[src/rtl/qif_neuron_array.sv]
// rtl/qif_neuron_array.sv - time-multiplexed quadratic integrate-and-fire neuron array
// One channel updated per accepted beat; registered result one cycle later.
module qif_neuron_array #(
  parameter int W       = 8,
  parameter int N_CH    = 4,
  parameter int CHW     = (N_CH > 1) ? $clog2(N_CH) : 1,
  parameter int V_RESET = -20,
  parameter int V_TH    = 50,
  parameter int SH_V    = 3,
  parameter int SH_I    = 2,
  parameter int REFRAC  = 2
) (
  input  logic           clk,
  input  logic           rst_n,
  input  logic           clr,
  input  logic           in_valid,
  input  logic [CHW-1:0] in_ch,
  input  logic [W-1:0]   I_syn,
  output logic           out_valid,
  output logic [CHW-1:0] out_ch,
  output logic [W-1:0]   V_out,
  output logic           spike
);

  localparam int NW = 2 * W + 2;
  localparam int RW = (REFRAC > 0) ? $clog2(REFRAC + 1) : 1;

  localparam logic signed [W-1:0]  C_VRST = W'(V_RESET);
  localparam logic signed [NW-1:0] C_VTH  = NW'(V_TH);
  localparam logic signed [NW-1:0] C_MAX  = NW'((2 ** (W - 1)) - 1);
  localparam logic signed [NW-1:0] C_MIN  = NW'(-(2 ** (W - 1)));
  localparam logic signed [NW-1:0] C_BV   = NW'((2 ** SH_V) - 1);
  localparam logic signed [NW-1:0] C_BI   = NW'((2 ** SH_I) - 1);
  localparam logic signed [NW-1:0] C_ZERO = '0;
  localparam logic [RW-1:0]        C_REF  = RW'(REFRAC);
  localparam logic [CHW:0]         C_NCH  = (CHW + 1)'(N_CH);

  logic signed [W-1:0] r_v   [N_CH];
  logic [RW-1:0]       r_ref [N_CH];
  logic                r_out_valid;
  logic [CHW-1:0]      r_out_ch;
  logic signed [W-1:0] r_v_out;
  logic                r_spike;

  logic                 w_accept;
  logic [CHW-1:0]       w_idx;
  logic signed [W-1:0]  w_v;
  logic [RW-1:0]        w_ref;
  logic signed [NW-1:0] w_vx, w_ix, w_vb, w_ib, w_q, w_i, w_prod, w_n, w_sat;
  logic                 w_fire;

  always_comb begin
    w_accept = in_valid & ~clr & ({1'b0, in_ch} < C_NCH);
    w_idx    = w_accept ? in_ch : '0;
    w_v      = r_v[w_idx];
    w_ref    = r_ref[w_idx];
    w_vx     = {{(NW - W){w_v[W-1]}}, w_v};
    w_ix     = {{(NW - W){I_syn[W-1]}}, I_syn};
    // Bias negatives before the arithmetic shift so division truncates toward zero
    w_vb     = w_vx + (w_vx[NW-1] ? C_BV : C_ZERO);
    w_ib     = w_ix + (w_ix[NW-1] ? C_BI : C_ZERO);
    w_q      = w_vb >>> SH_V;
    w_i      = w_ib >>> SH_I;
    w_prod   = w_q * w_q;
    w_n      = w_vx + w_prod + w_i;
    if (w_n > C_MAX)      w_sat = C_MAX;
    else if (w_n < C_MIN) w_sat = C_MIN;
    else                  w_sat = w_n;
    w_fire   = (w_sat >= C_VTH);
  end

  always_ff @(posedge clk or negedge rst_n) begin
    if (!rst_n) begin
      for (int k = 0; k < N_CH; k++) begin
        r_v[k]   <= C_VRST;
        r_ref[k] <= '0;
      end
      r_out_valid <= 1'b0;
      r_out_ch    <= '0;
      r_v_out     <= C_VRST;
      r_spike     <= 1'b0;
    end else if (clr) begin
      for (int k = 0; k < N_CH; k++) begin
        r_v[k]   <= C_VRST;
        r_ref[k] <= '0;
      end
      r_out_valid <= 1'b0;
    end else begin
      r_out_valid <= w_accept;
      if (w_accept) begin
        r_out_ch <= in_ch;
        if (w_ref != '0) begin
          r_v[w_idx]   <= C_VRST;
          r_ref[w_idx] <= w_ref - RW'(1);
          r_v_out      <= C_VRST;
          r_spike      <= 1'b0;
        end else if (w_fire) begin
          r_v[w_idx]   <= C_VRST;
          r_ref[w_idx] <= C_REF;
          r_v_out      <= C_VRST;
          r_spike      <= 1'b1;
        end else begin
          r_v[w_idx]   <= w_sat[W-1:0];
          r_v_out      <= w_sat[W-1:0];
          r_spike      <= 1'b0;
        end
      end
    end
  end

  assign out_valid = r_out_valid;
  assign out_ch    = r_out_ch;
  assign V_out     = r_v_out;
  assign spike     = r_spike;

endmodule

[config.mk]
export PLATFORM = asap7
export DESIGN_NAME = qif_neuron_array
export DESIGN_NICKNAME = d
export VERILOG_FILES = /design/src/rtl/qif_neuron_array.sv
export SDC_FILE = /design/constraint.sdc
export NUM_CORES = 1
export LEC_CHECK = 0
export ABC_AREA = 0
export BUFFER_PORTS_ARGS = -buffer_cell BUFx2_ASAP7_75t_R
export CORE_UTILIZATION = 39
export CORNER = TC
export CTS_BUF_LIST = BUFx4_ASAP7_75t_R BUFx8_ASAP7_75t_R BUFx16f_ASAP7_75t_R
export DETAILED_ROUTE_END_ITERATION = 10
export PLACE_DENSITY = 0.69
export SETUP_SLACK_MARGIN = 2.0
export SYNTH_ARGS = -nofsm -noshare
export SYNTH_HDL_FRONTEND = slang
export SYNTH_SLANG_ARGS = --single-unit
[constraint.sdc]
# times in ps, capacitances in fF
create_clock -name clk -period 2490 [get_ports clk]
set_input_delay 373.5 -clock clk [delete_from_list [all_inputs] [get_ports clk]]
set_output_delay 373.5 -clock clk [all_outputs]
set_load 2 [all_outputs]
Word-level counts from Yosys, hierarchy flattened. Index checks and enable logic that the tools add are counted.

Bits in latches: 0. Bits in writable memories: 0. Memory bits (read-only): 0. Bits in registers: 52. Input bits: 14. Output and inout port bits: 12. Memories kept: 0.

Add/sub/neg operators: 5. Div/mod/pow operators: 0. Bitwise logic cells: 9. $lt $le $gt $ge: 5. Mux-type cells: 30. Equal/unequal tests: 0. Reductions and logical operators: 6. Shifts and indexed selects: 0. Multipliers: 1.

Operator list (number): 32-bit two-way mux (4); 8-bit two-way mux (9); 18-bit two-way mux (2); 32-bit bitwise mux (1); 20-bit bitwise OR (1); 18-bit by 7-bit greater-or-equal comparator with 1-bit output, second input constant (1); 8-bit binary-select mux with 2-bit select (1); 8-bit demux with 2-bit select (1); 13-bit by 7-bit adder with 14-bit output (1); 14-bit by 8-bit > comparator with 1-bit output, second input constant (1); 14-bit by 8-bit less-than comparator with 1-bit output, second input constant (1); 8-bit by 12-bit adder with 13-bit output (1); 12-bit bitwise AND (1); 6-bit by 6-bit multiplier with 12-bit output (1); 12-bit inverter (1); 2-bit two-way mux (5); 8-bit by 3-bit adder with 9-bit output (1); 8-bit by 4-bit adder with 9-bit output (1); 8-bit bitwise mux (1); 4-bit bitwise AND (1); 2-bit binary-select mux with 2-bit select (1); 2-bit demux with 2-bit select (1); 4-bit inverter (1); 4-bit bitwise OR (1); 12 further kinds (16).

Logic depth before layout (Yosys ltp). Gate-level depths: netlist of run 1.

Depth in word-level cells: 20. Gate-level depth with buffers: 31. Depth with buffers taken out: 30.

Worst setup path after synthesis of run 1. OpenSTA, ideal clock, no wires.

Path type: input to register. Start: input in_ch[1]. End: register r_v[16] (netlist name). Slack: 1194.5 ps. Stages: 29. Buffers on the path: 2. Arrival: 1268.4 ps. Path through: BUFx4f -> NOR2x1 -> OR3x2 -> AOI221x1 -> OA31x2 -> AND3x1 -> NOR2x2 -> INVx5 -> NOR2x1 -> INVx1 -> FAx1 -> FAx1 -> INVx1 -> FAx1 -> INVx1 -> FAx1 -> INVx1 -> FAx1 -> INVx1 -> FAx1 -> FAx1 -> XNOR2x2 -> XNOR2x2 -> XOR2x2 -> AO211x2 -> AO21x2 -> BUFx3 -> OR3x1 -> AOI21x1.

Word-level cells in the longest chain between the ends: 18. Elaborated cells between the ends (all ways): 31.

Ends and longest elaborated chain: start: declaration (RTL line 17) `input logic [CHW-1:0] in_ch,`; 2-bit two-way mux (*) (RTL line 54) `w_idx = w_accept ? in_ch : '0;`; 2-bit inverter with 3-bit output (not written as such) (*); 8-bit binary-select mux with 2-bit select (RTL line 55) `w_v = r_v[w_idx];`; 8-bit two-way mux (not written as such) (2 in series) (RTL line 55); 3-bit two-way mux (RTL line 60) `w_vb = w_vx + (w_vx[NW-1] ? C_BV : C_ZERO);`; 8-bit by 4-bit adder with 9-bit output (RTL line 60); 6-bit by 6-bit multiplier with 12-bit output (RTL line 64) `w_prod = w_q * w_q;`; 8-bit by 12-bit adder with 13-bit output (RTL line 65) `w_n = w_vx + w_prod + w_i;`; 13-bit by 7-bit adder with 14-bit output (RTL line 65); 14-bit by 8-bit less-than comparator with 1-bit output (RTL line 67) `else if (w_n < C_MIN) w_sat = C_MIN;`; 18-bit two-way mux (RTL line 67); 18-bit two-way mux (RTL line 66) `if (w_n > C_MAX) w_sat = C_MAX;`; 18-bit by 7-bit greater-or-equal comparator with 1-bit output or 32-bit bitwise mux (tied branches) (RTL line 69, 103); 32-bit two-way mux (RTL line 97) `end else if (w_fire) begin`; 32-bit two-way mux (*) (RTL line 92) `if (w_ref != '0) begin`; 32-bit two-way mux (*) (RTL line 90) `if (w_accept) begin`; 32-bit two-way mux (*) (RTL line 82) `end else if (clr) begin`; end signal: indexed assignment (RTL line 103) `r_v[w_idx] <= w_sat[W-1:0];`; end: declaration (RTL line 38) `logic signed [W-1:0] r_v [N_CH];`.

Mark *: on every way between the ends. The rest lies on a longest branch, timed or not. The select of a mux whose other input is x is not followed. A chain may end at the register's enable or synchronous reset.

Worst setup path after layout of run 1.
Start: input clr. End: register r_v[10] (netlist name).

Word-level cells in the longest chain between the ends: 20. Elaborated cells between the ends (all ways): 33.

Ends and longest elaborated chain: start: declaration (RTL line 15) `input logic clr,`; 1-bit inverter (no source line); 1-bit bitwise AND (RTL line 53) `w_accept = in_valid & ~clr & ({1'b0, in_ch} < C_NCH);`; 2-bit two-way mux (RTL line 54); 2-bit inverter with 3-bit output (not written as such); 8-bit binary-select mux with 2-bit select (RTL line 55); 8-bit two-way mux (not written as such) (2 in series) (RTL line 55); 3-bit two-way mux (RTL line 60); 8-bit by 4-bit adder with 9-bit output (RTL line 60); [... 3 more ...]; 14-bit by 8-bit less-than comparator with 1-bit output (RTL line 67); 18-bit two-way mux (RTL line 67); 18-bit two-way mux (RTL line 66); 18-bit by 7-bit greater-or-equal comparator with 1-bit output or 32-bit bitwise mux (tied branches) (RTL line 69, 103); 32-bit two-way mux (RTL line 97); 32-bit two-way mux (RTL line 92); 32-bit two-way mux (RTL line 90); 32-bit two-way mux (RTL line 82).

Several ways; a longest one is shown, not always the timed one. The select of a mux whose other input is x is not followed.

==> results of run 1 <==
metal layers:
metal  global-route usage [%]  vias up  routed length [um]
M4                       1.55       43                 143
M3                       17.5      359                 756
M1                          -     1655                   -
M6                          0        0                   2
M7                          0        -                   0
M5                       1.58        2                  32
M2                       17.5     2653                 465
final cells by class:
type | instances | area share (%)
clock buffers | 5 | 0.737
clock inverters | 3 | 0.695
inverters | 74 | 4.91
multi-input cells | 331 | 55.8
flip-flops and latches | 51 | 27.9
well taps | 94 | 3.96
tie cells | 51 | 3.22
repair buffers | 26 | 2.76
worst max path at each step:
stage             start  endpoint  slack (ps)  cells after the start
2_1_floorplan  in_ch[1]   r_v[16]        1195                     29
3_3_place_gp        clr   r_v[11]         962                     28
3_5_place_dp        clr   r_v[30]         941                     28
4_1_cts             clr   r_v[19]        1004                     28
5_1_grt             clr   r_v[10]         949                     28
6_report            clr   r_v[10]         996                     28
cells in the final DEF, fill, tap and decap left out, drive strengths merged, types with 21 or more instances in the layout:
| cell type | Yosys | layout |
|---|---|---|
| AND3 | 24 | 24 |
| INV | 74 | 76 |
| AND2 | 26 | 26 |
| TIEHI | 1 | 51 |
| OA21 | 26 | 26 |
| OR3 | 32 | 32 |
| XNOR2 | 29 | 29 |
| DFFASRHQN | 51 | 51 |
| FA | 21 | 21 |
| AO21 | 33 | 33 |
| BUF | 28 | 31 |
registers in the layout (all words and copies together), names as in the netlist:
name and count:
V_out 7, out_ch 2, out_valid 1, r_ref 8
r_v 32, spike 1
worst reg2reg max path, delay by kind of cell, from the launching register on:
| family | cells | stage delay, ps |
|---|---|---|
| xor gates and xnor gates | 3 | 115 |
| AOI/OAI and AO/OA | 6 | 213 |
| adders and majority gates | 7 | 322 |
| and+or+nand+nor | 6 | 171 |
| DFF | 1 | 66 |
| buffers and inverters | 7 | 152 |
through the flow:
step	utilization (%)	hold WS (ps)	setup WS [ps]	std cells	instance area (um2)
final	42.8	56.1	996	635	69.2
after global routing	42.8	57.9	949	635	69.2
after CTS	42.8	56.2	1004	635	69.2
after detailed placement	42.2	57.4	941	627	68.2
after global placement	42.2	57.4	962	627	68.2
after floorplan	-	55.2	1195	535	66.1
logic make-up (layout without fill, tap and decap cells):
family / count (synthesis) / after routing / share of synthesized area, %
buffers and inverters: 102 / 108 / 9.28
flip-flops: 51 / 51 / 30.2
AO/OA/AOI/OAI: 127 / 127 / 23.5
XOR/XNOR: 35 / 35 / 8.80
AND/OR/NAND/NOR: 146 / 146 / 21.0
adder cells (fa/ha/maj): 23 / 23 / 7.12
other: 1 / 51 / 0.0684
==> out/qor.txt, run 1 <==
WORST SETUP PATH
---------------------------------------------------------------------------------------
R2R depth                                                                            29
Endpoint of the lowest-slack register-to-register path                          r_v[10]
Largest stage delay on the critical path                                          95 ps
Type of destination of the critical path                                           flop
Element type at the critical path start                                       input pin
Cell family contributing the most delay on the critical path                adder cells
CP dominant cell by count                                                  FAx1_ASAP7_75t_R
Critical path start-end classification                                     input pin to flop
Arrival time at the worst endpoint                                              1536 ps
Count of buffer and inverter cells on the critical path                               8
Reg-to-reg slack, setup                                                         1435 ps
R2R Path Start                                                                   r_v[5]
Critical-path maximum fanout                                                         29
CP max stage cell                                                          AND3x1_ASAP7_75t_R
CP Data Required Time                                                           2533 ps

STA
---------------------------------------------------------------------------------------
Final Cycle Share                                                                 60.0%
Highest achievable clock rate                                                   670 MHz
Final max-slew violation count                                                        0
Final-report setup violation count                                                    0
Min Clock Period, post-route                                                    1494 ps
Final hold violation count                                                            0
Worst slew margin relative to its limit                                           40.5%
Worst clock skew                                                                5.65 ps
Tightest Pin Transition                                                          190 ps
Unrepaired setup endpoints after global routing                                   false
Sum of negative setup slack                                                        0 ps

DETAILED ROUTING
---------------------------------------------------------------------------------------
Via count normalized by instance count                                             7.42
Number of violations reported at the end of detailed-routing iteration 0            125
Antenna violation net count after detailed routing                                    0
Average wire per standard cell                                                  2.20 um
Total via count in the routed design                                               4712
Post-Route WL                                                                   1400 um
Residual DRC                                                                          0
Detailed-router iteration count before antenna repair                                 4

WORST HOLD PATH
---------------------------------------------------------------------------------------
End point of the worst hold path                                              out_ch[0]
Number of instances on the worst hold path                                            1
Startpoint of the tightest hold check path                                    out_ch[0]
Hold Path Class                                                            flop to flop

CLOCK NETWORK
---------------------------------------------------------------------------------------
Clock slew seen by the registers of the worst setup and hold paths                33 ps
Max Root-Sink Buffers                                                                 2
CTS buffer count                                                                      5
CTS tree                                                                           done
Clock Tree Root                                                            BUFx4_ASAP7_75t_R
Post CTS Setup Buffer Count                                                           0
PostCTS Resize Cnt                                                                    0
Level count of the clock H-tree                                                       2
Hold Buf Count CTS                                                                    0
Clock net sink count                                                                 51
Clock insertion delay at the later pin of the skew report                         62 ps

SYNTH
---------------------------------------------------------------------------------------
Most used flip-flop cell after synthesis                                   DFFASRHQNx1_ASAP7_75t_R
Library cell with the highest instance count after synthesis               INVx1_ASAP7_75t_R
Fraction of registers with async set/reset                                         100%
Largest cells by area after synthesis                                      DFFASRHQNx1_ASAP7_75t_R, XNOR2x2_ASAP7_75t_R, FAx1_ASAP7_75t_R, INVx1_ASAP7_75t_R, AO21x1_ASAP7_75t_R
Synth Instances                                                                     485
Cell types with the highest counts after synthesis                         INVx1_ASAP7_75t_R, DFFASRHQNx1_ASAP7_75t_R, AO21x1_ASAP7_75t_R, OR3x1_ASAP7_75t_R, XNOR2x2_ASAP7_75t_R
Area share of the largest cell type after synthesis                               30.2%
Number of warnings reported in the yosys synthesis log                                1
Mapped Avg Cell Area                                                          0.132 um2
Flip-flop and latch count after synthesis                                            51
Area leader, netlist                                                       DFFASRHQNx1_ASAP7_75t_R
Unique masters post-synth                                                            48
Area of the mapped netlist                                                     63.9 um2
Seq/Total Area, Yosys                                                             30.2%

PLACEMENT
---------------------------------------------------------------------------------------
Last weighted congestion value of the routability-driven placer                   0.611
# port buffers                                                                       25
Post-detailed-placement half-perimeter wirelength                               1050 um

FINAL LAYOUT
---------------------------------------------------------------------------------------
Multi-input gate area                                                          38.6 um2
Ant. Diodes                                                                           0
Ratio of cells with drive above 1 in the final layout                             29.8%
Post-layout net count                                                               575
Register area                                                                  19.3 um2
Fill cell total of the finished layout                                              802
Area growth from synthesis to layout                                              8.28%

DIE
---------------------------------------------------------------------------------------
Standard-cell rows                                                                   47
Horizontal die dimension                                                        14.8 um
Placeable core area                                                             162 um2
Num ports                                                                            26
Effective utilization at floorplan                                                39.5%
Die Height                                                                      14.8 um
Die outline area                                                                219 um2

OUTCOME
---------------------------------------------------------------------------------------
Outcome                                                                    finished clean

GLOBAL ROUTING
---------------------------------------------------------------------------------------
Number of global-route vias before repair                                          4252
Largest net degree at the start of global routing                                    52
First-pass GRT wire length                                                      2200 um
Total GRT Usage                                                                   7.93%
Overflow left after global routing                                                    0

JOB
---------------------------------------------------------------------------------------
Maximum capacitance violations                                                        0

Power of run 1 is left out: the tool's default activity adds up to more than one toggle a clock period on the data nets, which glitch-free logic cannot reach.
==> inputs of run 2 (changes only) <==
Settings changed: PLACE_DENSITY 0.69 to 0.71.
Clock period 2490 ps to 1228 ps, I/O delays scaled along.
==> run 2 against run 1 <==
Effect of this change:
- first-iteration DRC count rose by 19%
- design area rose by 0.55%
- non-clock buffer count is 8 higher
- setup slack worse by 940 ps
- via count shrank 1.3%
- sequential share of layout area fell by 0.15 points
- flip-flop and latch count is the same
- core utilization increased by 0.23 points
- register-to-register slack got worse by 1200 ps
- die area did not move
- final cell count is 1.1% higher
- critical endpoint is now r_v[11]
==> out/qor.txt, run 2 (synthesis gave the netlist of run 1 again) <==
OUTCOME
---------------------------------------------------------------------------------------
Outcome                                                                    finished clean

WORST SETUP PATH
---------------------------------------------------------------------------------------
R2R Path Start                                                                  r_v[23]
List of cells traversed by the critical path                               BUFx2 > INVx2 > AND3x1 > AO22x1 > OA31x2 > XNOR2x2 > NAND2x1 > FAx1 > AND2x2 > FAx1 > FAx1 > INVx1 > FAx1 > FAx1 > INVx1 > FAx1 > FAx1 > XNOR2x2 > XNOR2x2 > XOR2x2 > AO211x2 > AO21x2 > OR3x1 > OA21x2
CP Data Required Time                                                           1269 ps   -1263 ps
Count of buffer and inverter cells on the critical path                               4   -4
R2R depth                                                                            23   -21%
Element type at the critical path start                                       input pin
Endpoint of the lowest-slack register-to-register path                          r_v[11]
Reg-to-reg slack, setup                                                          207 ps   -1228 ps
Critical path start-end classification                                     input pin to flop
Largest stage delay on the critical path                                          86 ps   -9 ps
Type of destination of the critical path                                           flop
Cell family contributing the most delay on the critical path                adder cells
Critical-path maximum fanout                                                         23   -21%
CP max stage cell                                                          FAx1_ASAP7_75t_R
CP dominant cell by count                                                  FAx1_ASAP7_75t_R
Arrival time at the worst endpoint                                              1213 ps   -323 ps

STA
---------------------------------------------------------------------------------------
Worst slew margin relative to its limit                                           37.9%   -2.6 points
Final max-slew violation count                                                        0   unchanged
Highest achievable clock rate                                                   853 MHz
Worst clock skew                                                                4.65 ps   -1.00 ps
Min Clock Period, post-route                                                    1172 ps
Unrepaired setup endpoints after global routing                                   false
Final hold violation count                                                            0   unchanged
Tightest Pin Transition                                                          199 ps   +8.42 ps
Final Cycle Share                                                                 95.4%
Final-report setup violation count                                                    0   unchanged

PLACEMENT
---------------------------------------------------------------------------------------
Post-detailed-placement half-perimeter wirelength                               1050 um   -0.14%
Placed cell areas                                                              68.9 um2   +1.0%
# port buffers                                                                       25   unchanged
Cell total after placement                                                          635   +1.3%
Last weighted congestion value of the routability-driven placer                   0.628   +2.8%

DETAILED ROUTING
---------------------------------------------------------------------------------------
Average wire per standard cell                                                  2.14 um   -2.9%
Antenna violation net count after detailed routing                                    0   unchanged
Detailed-router iteration count before antenna repair                                 4   unchanged
Residual DRC                                                                          0   unchanged
Number of violations reported at the end of detailed-routing iteration 0            149   +19%
Via count normalized by instance count                                             7.25   -2.3%
Total via count in the routed design                                               4652   -1.3%
Post-Route WL                                                                   1380 um   -1.8%

FINAL LAYOUT
---------------------------------------------------------------------------------------
Register area                                                                  19.3 um2   unchanged
Post-route non-filler standard cell count                                           642   +1.1%
Largest reg by FF count                                                             r_v
Fill cell total of the finished layout                                              811   +1.1%
Ratio of cells with drive above 1 in the final layout                             30.7%   +0.90 points
Ant. Diodes                                                                           0   unchanged
Leading cell type in the layout, fill and taps excluded                    INVx1_ASAP7_75t_R
Commonest cells after routing, fill and taps aside                         INVx1_ASAP7_75t_R, DFFASRHQNx1_ASAP7_75t_R, TIEHIx1_ASAP7_75t_R
Number of flip-flops under the largest register name                                 32   unchanged
Util after Layout                                                                 43.0%   +0.23 points
Multi-input gate area                                                          38.6 um2   unchanged
Area growth from synthesis to layout                                              8.87%
Finished layout cell area                                                      69.6 um2   +0.55%
Post-layout net count                                                               583   +1.4%

CLOCK NETWORK
---------------------------------------------------------------------------------------
Hold Buf Count CTS                                                                    0   unchanged
PostCTS Resize Cnt                                                                    0   unchanged
Level count of the clock H-tree                                                       2   unchanged
CTS tree                                                                           done
Clock net sink count                                                                 51   unchanged
Clock slew seen by the registers of the worst setup and hold paths                27 ps   -6 ps
Clock Tree Root                                                            BUFx4_ASAP7_75t_R
Clock insertion delay at the later pin of the skew report                         60 ps   -2 ps
Post CTS Setup Buffer Count                                                           0   unchanged
Max Root-Sink Buffers                                                                 2   unchanged
CTS buffer count                                                                      5   unchanged

DIE
---------------------------------------------------------------------------------------
Effective utilization at floorplan                                                39.5%   unchanged
Standard-cell rows                                                                   47   unchanged
Die Height                                                                      14.8 um   unchanged
Die outline area                                                                219 um2   unchanged
Num ports                                                                            26   unchanged
Placeable core area                                                             162 um2   unchanged
Horizontal die dimension                                                        14.8 um   unchanged

WORST HOLD PATH
---------------------------------------------------------------------------------------
End point of the worst hold path                                              out_ch[0]
Startpoint of the tightest hold check path                                    out_ch[0]
Hold Path Class                                                            flop to flop
Number of instances on the worst hold path                                            1   unchanged

GLOBAL ROUTING
---------------------------------------------------------------------------------------
Number of global-route vias before repair                                          4266   +0.33%
First-pass GRT wire length                                                      2190 um   -0.32%
Overflow left after global routing                                                    0   unchanged
Total GRT Usage                                                                   7.89%   -0.042 points
Largest net degree at the start of global routing                                    52   unchanged

JOB
---------------------------------------------------------------------------------------
Maximum capacitance violations                                                        0   unchanged

-- run 2: through the flow --
| step | TNS [ps] | worst slack [ps] | hold slack (ps) |
|---|---|---|---|
| 2_1_floorplan | 0 | 122 | 55.2 |
| 3_3_place_gp | 0 | 14.6 | 58.4 |
| 3_5_place_dp | -3.93 | -1.58 | 59.2 |
| 4_1_cts | 0 | 58.6 | 58.2 |
| 5_1_grt | 0 | 12.3 | 60.3 |
| 6_report | 0 | 56.3 | 57.6 |
-- run 2: area by class of cell --
type                    instances  share of cell area [%]
tie cells                      51                    3.20
clock buffers                   5                   0.733
repair buffers                 34                    3.75
inverters                      74                    4.88
multi-input cells             331                    55.5
clock inverters                 2                   0.230
flip-flops and latches         51                    27.8
well taps                      94                    3.94
-- run 2: how the worst max path moves through the flow --
stage,from,to,depth (start not counted)
2_1_floorplan,in_ch[1],r_v[16],29
3_3_place_gp,clr,r_v[11],24
3_5_place_dp,clr,r_v[11],24
4_1_cts,clr,r_v[11],24
5_1_grt,clr,r_v[2],31
6_report,clr,r_v[11],24
-- run 2: routing by layer --
layer,wire [um],GRT usage [%],vias to the layer above
M1,-,-,1669
M6,0,0,0
M4,125,1.62,41
M5,42,1.86,2
M7,0,0,-
M3,738,17.0,303
M2,468,17.6,2637
-- run 2: worst reg2reg max path, delay by kind of cell (launching register included) --
family | cells | stage delay (ps)
AOI/OAI and AO/OA | 6 | 254
buffers and inverters | 2 | 40
adders and majority gates | 7 | 345
xor gates and xnor gates | 4 | 161
DFF | 1 | 71
and+or+nand+nor | 4 | 133
Power of run 2 is left out for the same reason.
==> inputs of run 3 (changes only) <==
Settings changed: MAX_ROUTING_LAYER set to M5.
==> run 3 against run 2 <==
Effect of this change:
- final cell count up 0.16%
- sequential share of layout area about the same
- first-iteration DRC count up 11%
- count of clock-buffer cells in the layout up 1
- via count down 0.34%
- fmax about the same
- clock skew about the same
- flip-flop and latch count unchanged
==> out/qor.txt, run 3 (synthesis gave the netlist of run 1 again) <==
FINAL LAYOUT
---------------------------------------------------------------------------------------
Finished layout cell area                                                      69.7 um2   +0.13%
Number of flip-flops under the largest register name                                 32   unchanged
Largest reg by FF count                                                             r_v
Leading cell type in the layout, fill and taps excluded                    INVx1_ASAP7_75t_R
Ratio of cells with drive above 1 in the final layout                             30.8%   +0.13 points
Ant. Diodes                                                                           0   unchanged
Commonest cells after routing, fill and taps aside                         INVx1_ASAP7_75t_R, DFFASRHQNx1_ASAP7_75t_R, TIEHIx1_ASAP7_75t_R
Area growth from synthesis to layout                                              9.01%
Post-layout net count                                                               583   unchanged

DETAILED ROUTING
---------------------------------------------------------------------------------------
DR WL M4                                                                         144 um   +15%
Residual DRC                                                                          0   unchanged
Detailed-routing wirelength on M2                                                474 um   +1.3%
Post-Route WL                                                                   1380 um   about the same
Detailed-router iteration count before antenna repair                                 4   unchanged
Total via count in the routed design                                               4636   -0.34%
Number of violations reported at the end of detailed-routing iteration 0            166   +11%
Antenna violation net count after detailed routing                                    0   unchanged
Via count normalized by instance count                                             7.21   -0.50%
Total M3 wirelength after detailed routing                                       726 um   -1.6%
Average wire per standard cell                                                  2.14 um   about the same

WORST SETUP PATH
---------------------------------------------------------------------------------------
CP Data Required Time                                                           1269 ps   about the same
Reg-to-reg slack, setup                                                          214 ps   +7 ps
CP max stage cell                                                          FAx1_ASAP7_75t_R
Critical-path maximum fanout                                                         23   unchanged
R2R depth                                                                            27   +17%
Critical path start-end classification                                     input pin to flop
CP dominant cell by count                                                  FAx1_ASAP7_75t_R
Largest stage delay on the critical path                                          68 ps   -18 ps
Setup crit start                                                                    clr
Element type at the critical path start                                       input pin
R2R Path Start                                                                   r_v[4]
Endpoint of the lowest-slack register-to-register path                          r_v[11]
Type of destination of the critical path                                           flop
Arrival time at the worst endpoint                                              1214 ps   about the same

DIE
---------------------------------------------------------------------------------------
Placeable core area                                                             162 um2   unchanged
Die outline area                                                                219 um2   unchanged
Num ports                                                                            26   unchanged
Die Height                                                                      14.8 um   unchanged
Effective utilization at floorplan                                                39.5%   unchanged
Horizontal die dimension                                                        14.8 um   unchanged
Standard-cell rows                                                                   47   unchanged

CLOCK NETWORK
---------------------------------------------------------------------------------------
Max Root-Sink Buffers                                                                 2   unchanged
PostCTS Resize Cnt                                                                    0   unchanged
Clock Tree Root                                                            BUFx4_ASAP7_75t_R
Post CTS Setup Buffer Count                                                           0   unchanged
Clock net sink count                                                                 51   unchanged
Clock slew seen by the registers of the worst setup and hold paths                27 ps   about the same
Level count of the clock H-tree                                                       2   unchanged
CTS tree                                                                           done
Hold Buf Count CTS                                                                    0   unchanged
Clock insertion delay at the later pin of the skew report                         60 ps   about the same
CTS buffer count                                                                      5   unchanged

GLOBAL ROUTING
---------------------------------------------------------------------------------------
Total GRT Usage                                                                   10.3%   +2.4 points
Overflow left after global routing                                                    0   unchanged
Number of global-route vias before repair                                          4182   -2.0%
Largest net degree at the start of global routing                                    52   unchanged
First-pass GRT wire length                                                      2180 um   -0.37%

STA
---------------------------------------------------------------------------------------
Tightest Pin Transition                                                          186 ps   -12.3 ps
Final hold violation count                                                            0   unchanged
Min Clock Period, post-route                                                    1173 ps   +1.15 ps
Worst slew margin relative to its limit                                           41.7%   +3.9 points
Final Cycle Share                                                                 95.5%   about the same
Final max-slew violation count                                                        0   unchanged
Final-report setup violation count                                                    0   unchanged
Worst clock skew                                                                4.66 ps   +0.0155 ps
Sum of negative setup slack                                                        0 ps   unchanged
Hold_ws                                                                         56.3 ps   -1.34 ps
Unrepaired setup endpoints after global routing                                   false
Highest achievable clock rate                                                   853 MHz   about the same

WORST HOLD PATH
---------------------------------------------------------------------------------------
Hold Path Class                                                            flop to flop
Startpoint of the tightest hold check path                                    out_ch[0]
Number of instances on the worst hold path                                            1   unchanged
End point of the worst hold path                                              out_ch[0]

PLACEMENT
---------------------------------------------------------------------------------------
Placed cell areas                                                              68.9 um2   unchanged
# port buffers                                                                       25   unchanged
Post-detailed-placement half-perimeter wirelength                               1060 um   +0.35%
Last weighted congestion value of the routability-driven placer                   0.684   +8.9%

JOB
---------------------------------------------------------------------------------------
Maximum capacitance violations                                                        0   unchanged

OUTCOME
---------------------------------------------------------------------------------------
Outcome                                                                    finished clean

[run 3: cell count changes in the layout (fill, tap and decap cells not counted)]
cell,change
INVx2_ASAP7_75t_R,+1
BUFx4_ASAP7_75t_R,+1
INVx3_ASAP7_75t_R,-1
[run 3: worst max path at each step]
stage / endpoint / slack (ps) / cells past startpoint
6_report: r_v[11] / 55 / 31
5_1_grt: V_out[3] / 11 / 31
4_1_cts: r_v[11] / 64 / 31
3_5_place_dp: r_v[11] / 3 / 31
3_3_place_gp: r_v[11] / 14 / 24
2_1_floorplan: r_v[16] / 122 / 29
[run 3: worst max-delay path: cells and delay by family]
family,cells,cell delay [ps]
XOR/XNOR,3,113
AND/OR/NAND/NOR,6,178
AO/OA/AOI/OAI,5,179
adder cells (fa/ha/maj),7,319
buffers and inverters,10,227
[run 3: layout make-up]
class	instances	area, um2
fill	786	92.0
tap	94	2.74
clock inverter	2	0.146
timing repair buffer	34	2.61
inverter	74	3.40
tie	51	2.23
sequential	51	19.3
multi-input combinational	331	38.6
clock buffer	6	0.612
[run 3: metal layers]
metal / vias up / track usage, % / part of all wire (%)
M1: 1671 / - / -
M2: 2582 / 18.3 / 34
M3: 348 / 17.0 / 53
M4: 35 / 1.44 / 10
M5: 0 / 1.36 / 2.3
M6: 0 / - / 0
M7: - / - / 0
[run 3: per-stage QoR]
step           worst slack (ps)  cells  util [%]
2_1_floorplan               122    535         -
3_3_place_gp               14.3    635      42.6
3_5_place_dp               3.04    635      42.6
4_1_cts                    63.9    643      43.1
5_1_grt                    11.1    643      43.1
6_report                   55.2    643      43.1
Power of run 3 is left out for the same reason.
